==> src/rtl/mips_ctrl_pkg.sv <==
// Shared encodings for the multicycle MIPS main control unit and aluControl.
package mips_ctrl_pkg;

  typedef enum logic [3:0] {
    ST_FETCH   = 4'd0,
    ST_DECODE  = 4'd1,
    ST_MEMADR  = 4'd2,
    ST_MEMRD   = 4'd3,
    ST_MEMWB   = 4'd4,
    ST_MEMWR   = 4'd5,
    ST_EXEC    = 4'd6,
    ST_RWB     = 4'd7,
    ST_BRANCH  = 4'd8,
    ST_JUMP    = 4'd9,
    ST_ADDI_EX = 4'd10,
    ST_ADDI_WB = 4'd11
  } state_e;

  localparam logic [5:0] OP_RTYPE = 6'b000000;
  localparam logic [5:0] OP_LW    = 6'b100011;
  localparam logic [5:0] OP_SW    = 6'b101011;
  localparam logic [5:0] OP_BEQ   = 6'b000100;
  localparam logic [5:0] OP_J     = 6'b000010;
  localparam logic [5:0] OP_ADDI  = 6'b001000;

  localparam logic [1:0] ALUOP_ADD  = 2'b00;
  localparam logic [1:0] ALUOP_SUB  = 2'b01;
  localparam logic [1:0] ALUOP_FUNC = 2'b10;

  localparam logic [1:0] SRCB_RT     = 2'b00;
  localparam logic [1:0] SRCB_FOUR   = 2'b01;
  localparam logic [1:0] SRCB_IMM    = 2'b10;
  localparam logic [1:0] SRCB_IMM_SH = 2'b11;

  localparam logic [1:0] PCSRC_ALU    = 2'b00;
  localparam logic [1:0] PCSRC_ALUOUT = 2'b01;
  localparam logic [1:0] PCSRC_JUMP   = 2'b10;

  // DECODE dispatch; FETCH as the result marks an unsupported opcode.
  function automatic state_e decode_next(input logic [5:0] op);
    case (op)
      OP_LW, OP_SW: return ST_MEMADR;
      OP_RTYPE:     return ST_EXEC;
      OP_BEQ:       return ST_BRANCH;
      OP_J:         return ST_JUMP;
      OP_ADDI:      return ST_ADDI_EX;
      default:      return ST_FETCH;
    endcase
  endfunction

endpackage

==> src/rtl/main_control_fsm.sv <==
// Moore main control FSM for the unpipelined multicycle MIPS core, with
// memory-ready stalls in FETCH, MEMRD and MEMWR.
module main_control_fsm
  import mips_ctrl_pkg::*;
(
  input  logic       i_clk,
  input  logic       i_rstn,
  input  logic [5:0] i_op,
  input  logic       i_memReady,
  output logic       o_pcWrite,
  output logic       o_pcWriteCond,
  output logic       o_iorD,
  output logic       o_memRead,
  output logic       o_memWrite,
  output logic       o_irWrite,
  output logic       o_memToReg,
  output logic       o_regDst,
  output logic       o_regWrite,
  output logic       o_aluSrcA,
  output logic [1:0] o_aluSrcB,
  output logic [1:0] o_aluOp,
  output logic [1:0] o_pcSource,
  output logic       o_illegal,
  output logic [3:0] o_state
);

  state_e state_q, state_d;
  logic   illegal_q, illegal_d;

  logic pc_write_raw, pc_write_cond_raw, mem_write_raw, ir_write_raw, reg_write_raw;

  always_ff @(posedge i_clk or negedge i_rstn) begin
    if (!i_rstn) begin
      state_q   <= ST_FETCH;
      illegal_q <= 1'b0;
    end else begin
      state_q   <= state_d;
      illegal_q <= illegal_d;
    end
  end

  always_comb begin
    state_d   = ST_FETCH;
    illegal_d = 1'b0;
    case (state_q)
      ST_FETCH:   state_d = i_memReady ? ST_DECODE : ST_FETCH;
      ST_DECODE: begin
        state_d   = decode_next(i_op);
        illegal_d = (state_d == ST_FETCH);
      end
      ST_MEMADR:  state_d = (i_op == OP_LW) ? ST_MEMRD : ST_MEMWR;
      ST_MEMRD:   state_d = i_memReady ? ST_MEMWB : ST_MEMRD;
      ST_MEMWR:   state_d = i_memReady ? ST_FETCH : ST_MEMWR;
      ST_EXEC:    state_d = ST_RWB;
      ST_ADDI_EX: state_d = ST_ADDI_WB;
      default:    state_d = ST_FETCH;
    endcase
  end

  always_comb begin
    pc_write_raw      = 1'b0;
    pc_write_cond_raw = 1'b0;
    mem_write_raw     = 1'b0;
    ir_write_raw      = 1'b0;
    reg_write_raw     = 1'b0;
    o_iorD            = 1'b0;
    o_memRead         = 1'b0;
    o_memToReg        = 1'b0;
    o_regDst          = 1'b0;
    o_aluSrcA         = 1'b0;
    o_aluSrcB         = SRCB_RT;
    o_aluOp           = ALUOP_ADD;
    o_pcSource        = PCSRC_ALU;
    case (state_q)
      ST_FETCH: begin
        o_memRead    = 1'b1;
        o_aluSrcB    = SRCB_FOUR;
        pc_write_raw = i_memReady;
        ir_write_raw = i_memReady;
      end
      ST_DECODE: o_aluSrcB = SRCB_IMM_SH;
      ST_MEMADR, ST_ADDI_EX: begin
        o_aluSrcA = 1'b1;
        o_aluSrcB = SRCB_IMM;
      end
      ST_MEMRD: begin
        o_memRead = 1'b1;
        o_iorD    = 1'b1;
      end
      ST_MEMWB: begin
        reg_write_raw = 1'b1;
        o_memToReg    = 1'b1;
      end
      ST_MEMWR: begin
        mem_write_raw = 1'b1;
        o_iorD        = 1'b1;
      end
      ST_EXEC: begin
        o_aluSrcA = 1'b1;
        o_aluOp   = ALUOP_FUNC;
      end
      ST_RWB: begin
        reg_write_raw = 1'b1;
        o_regDst      = 1'b1;
      end
      ST_BRANCH: begin
        o_aluSrcA         = 1'b1;
        o_aluOp           = ALUOP_SUB;
        pc_write_cond_raw = 1'b1;
        o_pcSource        = PCSRC_ALUOUT;
      end
      ST_JUMP: begin
        pc_write_raw = 1'b1;
        o_pcSource   = PCSRC_JUMP;
      end
      ST_ADDI_WB: reg_write_raw = 1'b1;
      default: ;
    endcase
  end

  // Architectural writes are masked while reset is held so nothing commits mid-reset.
  assign o_pcWrite     = pc_write_raw & i_rstn;
  assign o_pcWriteCond = pc_write_cond_raw & i_rstn;
  assign o_irWrite     = ir_write_raw & i_rstn;
  assign o_regWrite    = reg_write_raw & i_rstn;
  assign o_memWrite    = mem_write_raw & i_rstn;
  assign o_illegal     = illegal_q;
  assign o_state       = state_q;

endmodule

==> config.mk <==
export PLATFORM = asap7
export DESIGN_NAME = main_control_fsm
export DESIGN_NICKNAME = d
export VERILOG_FILES = /design/src/rtl/mips_ctrl_pkg.sv /design/src/rtl/main_control_fsm.sv
export SDC_FILE = /design/constraint.sdc
export NUM_CORES = 1
export LEC_CHECK = 0
export BUFFER_PORTS_ARGS = -buffer_cell BUFx2_ASAP7_75t_R
export CORE_MARGIN = 2
export CORE_UTILIZATION = 35
export CORNER = TC
export CTS_CLUSTER_DIAMETER = 30
export DETAILED_ROUTE_END_ITERATION = 10
export PLACE_DENSITY = 0.6
export SLEW_MARGIN = 40
export SYNTH_ARGS = -nofsm -noshare
export SYNTH_HDL_FRONTEND = slang
export SYNTH_SLANG_ARGS = --single-unit
==> constraint.sdc <==
# times in ps, capacitances in fF
create_clock -name i_clk -period 240 [get_ports i_clk]
set_input_delay 12 -clock i_clk [delete_from_list [all_inputs] [get_ports i_clk]]
set_output_delay 12 -clock i_clk [all_outputs]
set_load 5 [all_outputs]
==> results_dict.tcl <==
set metrics [dict create \
    synth_warnings 1 \
    vdd_ir_drop_max_v 0.00279 \
    finalSetupViolations 0 \
    htreeDepth 1 \
    tns_ps 0 \
    cp.depth 4 \
    via_per_inst 5.70 \
    synth_area_leaders "DFFASRHQNx1 (21%), AND2x2 (9.6%), AND3x1 (7.7%)" \
    cpPeakStageDelay_ps 75 \
    yosys.area.top_type "DFFASRHQNx1" \
    run_status "completed" \
    place.gp.congestion 0.494 \
    die_w_um 9.09 \
    hp-class "input port to asynchronous set/reset pin" \
    vias 957 \
    cts_tree "built" \
    start_util 0.372 \
    final_cell_mix "BUFx2 (29), BUFx3 (19), AND3x1 (8), AND2x2 (8), AO21x1 (7)" \
    syn_area_per_cell_um2 0.115 \
    path_max_fanout 8 \
    synthCells 79 \
    rows 18 \
    path_buf_inv 2 \
    clock.fmax_ghz 4.20 \
    grt_max_degree 9 \
    mostFrequentLayoutCell "BUFx2" \
    ant_nets 0 \
    io_pins 30 \
    p_total_uw 109 \
    dr.pass1.iters 3 \
    wirelength_um 262 \
    power_density_mw_per_mm2 7530 \
    p_leak_uw 0.0162 \
    ys_ff_latch 5 \
    area_growth_pct 60.0 \
    drtIter0Drc 10 \
    path_cells "BUFx6f > XOR2x2 > AND3x1 > BUFx3" \
    cp.arrival_ps 226 \
    final_nets 142 \
    fillers 150 \
    synth.distinct_cells 29 \
    critical-path-top-delay-family "flip-flops" \
    core_area_um2 24.4 \
    slew_headroom 0.840 \
    grt.total_usage 0.0381 \
    clk_pin_slew_worst_paths_ps 13 \
    layout.cells.non_filler 168 \
    timing.final.crit_share 0.993 \
    drt-wirelength-per-cell_um 1.56 \
    post-route-min-period_ps 238 \
    cts_buffers 3 \
    port_buffers 29 \
    regArea_um2 1.90 \
    fin_util 0.596 \
    cp_slowest_cell "DFFASRHQNx1" \
    dp_hpwl_um 204 \
    drive_above_1_share 0.644 \
    clk_latency_ps 35 \
    grt_pass1_wl_um 404 \
    multi_input_area_um2 6.31 \
    dp_cells 149 \
    ys_seq_area_frac 0.209 \
    maxSlewViolCount 0 \
    rsz0062_at_grt "yes" \
    grt_pass1_vias 893 \
    r2r_cells 5 \
    clockRootBuffer "BUFx2" \
    skew_ps 2.18 \
    gr-total-overflow 0 \
    required_ps 228 \
    drc 0 \
    path_class "flop to output pin" \
    setup.worst_path.start_class "flop" \
    end_kind "output pin" \
    die_y_um 9.09 \
    clock_sinks 5 \
    diodes 0 \
    cap_violations 0 \
    clockBufferDepth 2 \
    dieArea_um2 82.7 \
    yosysTopAreaCellShare 0.209 \
    worstMarginPinSlew_ps 51.1 \
    synth.cell_area_um2 9.08 \
    hold_violations 0 \
]
-- synth_stat cells (all sizes together) --
cell type  instances
AND2              11
AND3               9
AND4               8
AND5               1
AO21               7
AO221              1
AO32               2
AOI211             1
BUF                5
DFFASRHQN          5
INV                8
NAND2              1
NOR2               4
NOR3               1
OA21               4
OA211              2
OAI21              1
OR2                1
OR3                4
TIEHI              1
XOR2               2
-- metal layers --
metal  share of wire  wire length [um]  GRT usage  vias to the layer above
M1                 -                 -          -                      381
M2              0.34                90     0.0750                      488
M3              0.52               137     0.0858                       71
M4             0.092                24     0.0107                       17
M5             0.038                10     0.0103                        0
M6                 0                 0          0                        0
M7                 0                 0          0                        -
-- flip-flops by register name, summed over array words and instances (netlist names) --
signal     count
o_state        4
o_illegal      1
-- power breakdown --
part	switching, uW	total [uW]	internal (uW)	leakage [uW]
logic	32.5	62.8	30.3	0.0151
clock network	9.89	26.5	16.7	0.000273
registers	1.43	20.1	18.6	0.000758
total	43.8	109	65.6	0.0162
-- through the flow --
| stage | setup slack (ps) | hold WS [ps] | area [um^2] |
|---|---|---|---|
| after floorplan | 26.6 | -9.16 | 9.26 |
| after global placement | 19.3 | 13.5 | 12.3 |
| after detailed placement | 16.2 | 13.4 | 12.3 |
| after CTS | 0.362 | 11.2 | 14.1 |
| after global routing | -3.61 | 13.8 | 14.5 |
| final | 1.77 | 10.9 | 14.5 |
-- logic make-up after synthesis --
logic type | after synthesis | share of synthesized area
xor gates and xnor gates | 2 | 0.0369
DFF | 5 | 0.209
other | 1 | 0.00482
AOI/OAI and AO/OA | 18 | 0.213
buffers and inverters | 13 | 0.111
and+or+nand+nor | 40 | 0.425
-- worst min-delay path: cells and delay by family --
kind     cells  cell delay, ps
buf+inv      3              62
-- worst paths after layout --
kind                       slack [ps]       start         end
setup / recovery                    2  o_state[1]      o_iorD
hold / removal                     11      i_rstn  o_state[1]
setup reg to reg                   12  o_state[2]  o_state[0]
hold reg to reg                   101  o_state[0]   o_illegal
max in group asynchronous         210      i_rstn  o_state[3]
min in group i_clk                 13     i_op[4]   o_illegal
-- timing repair --
action / CTS / global route
pin swaps: 0 / 1
setup buffers: 11 / 2
setup endpoints to repair: 6 / 7
hold buffers: 2 / 0
gates cloned: 0 / 0
gates resized for setup: 7 / 8
hold endpoints to repair: 5 / 0
-- final cells by class --
type | instances | area share
Clock buffer | 4 | 0.0201
Inverter | 8 | 0.0281
Multi-Input combinational cell | 60 | 0.434
Sequential cell | 5 | 0.130
Tap cell | 36 | 0.0722
Tie cell | 5 | 0.0150
Timing Repair Buffer | 50 | 0.300
Power figures use the tool's default switching activity.
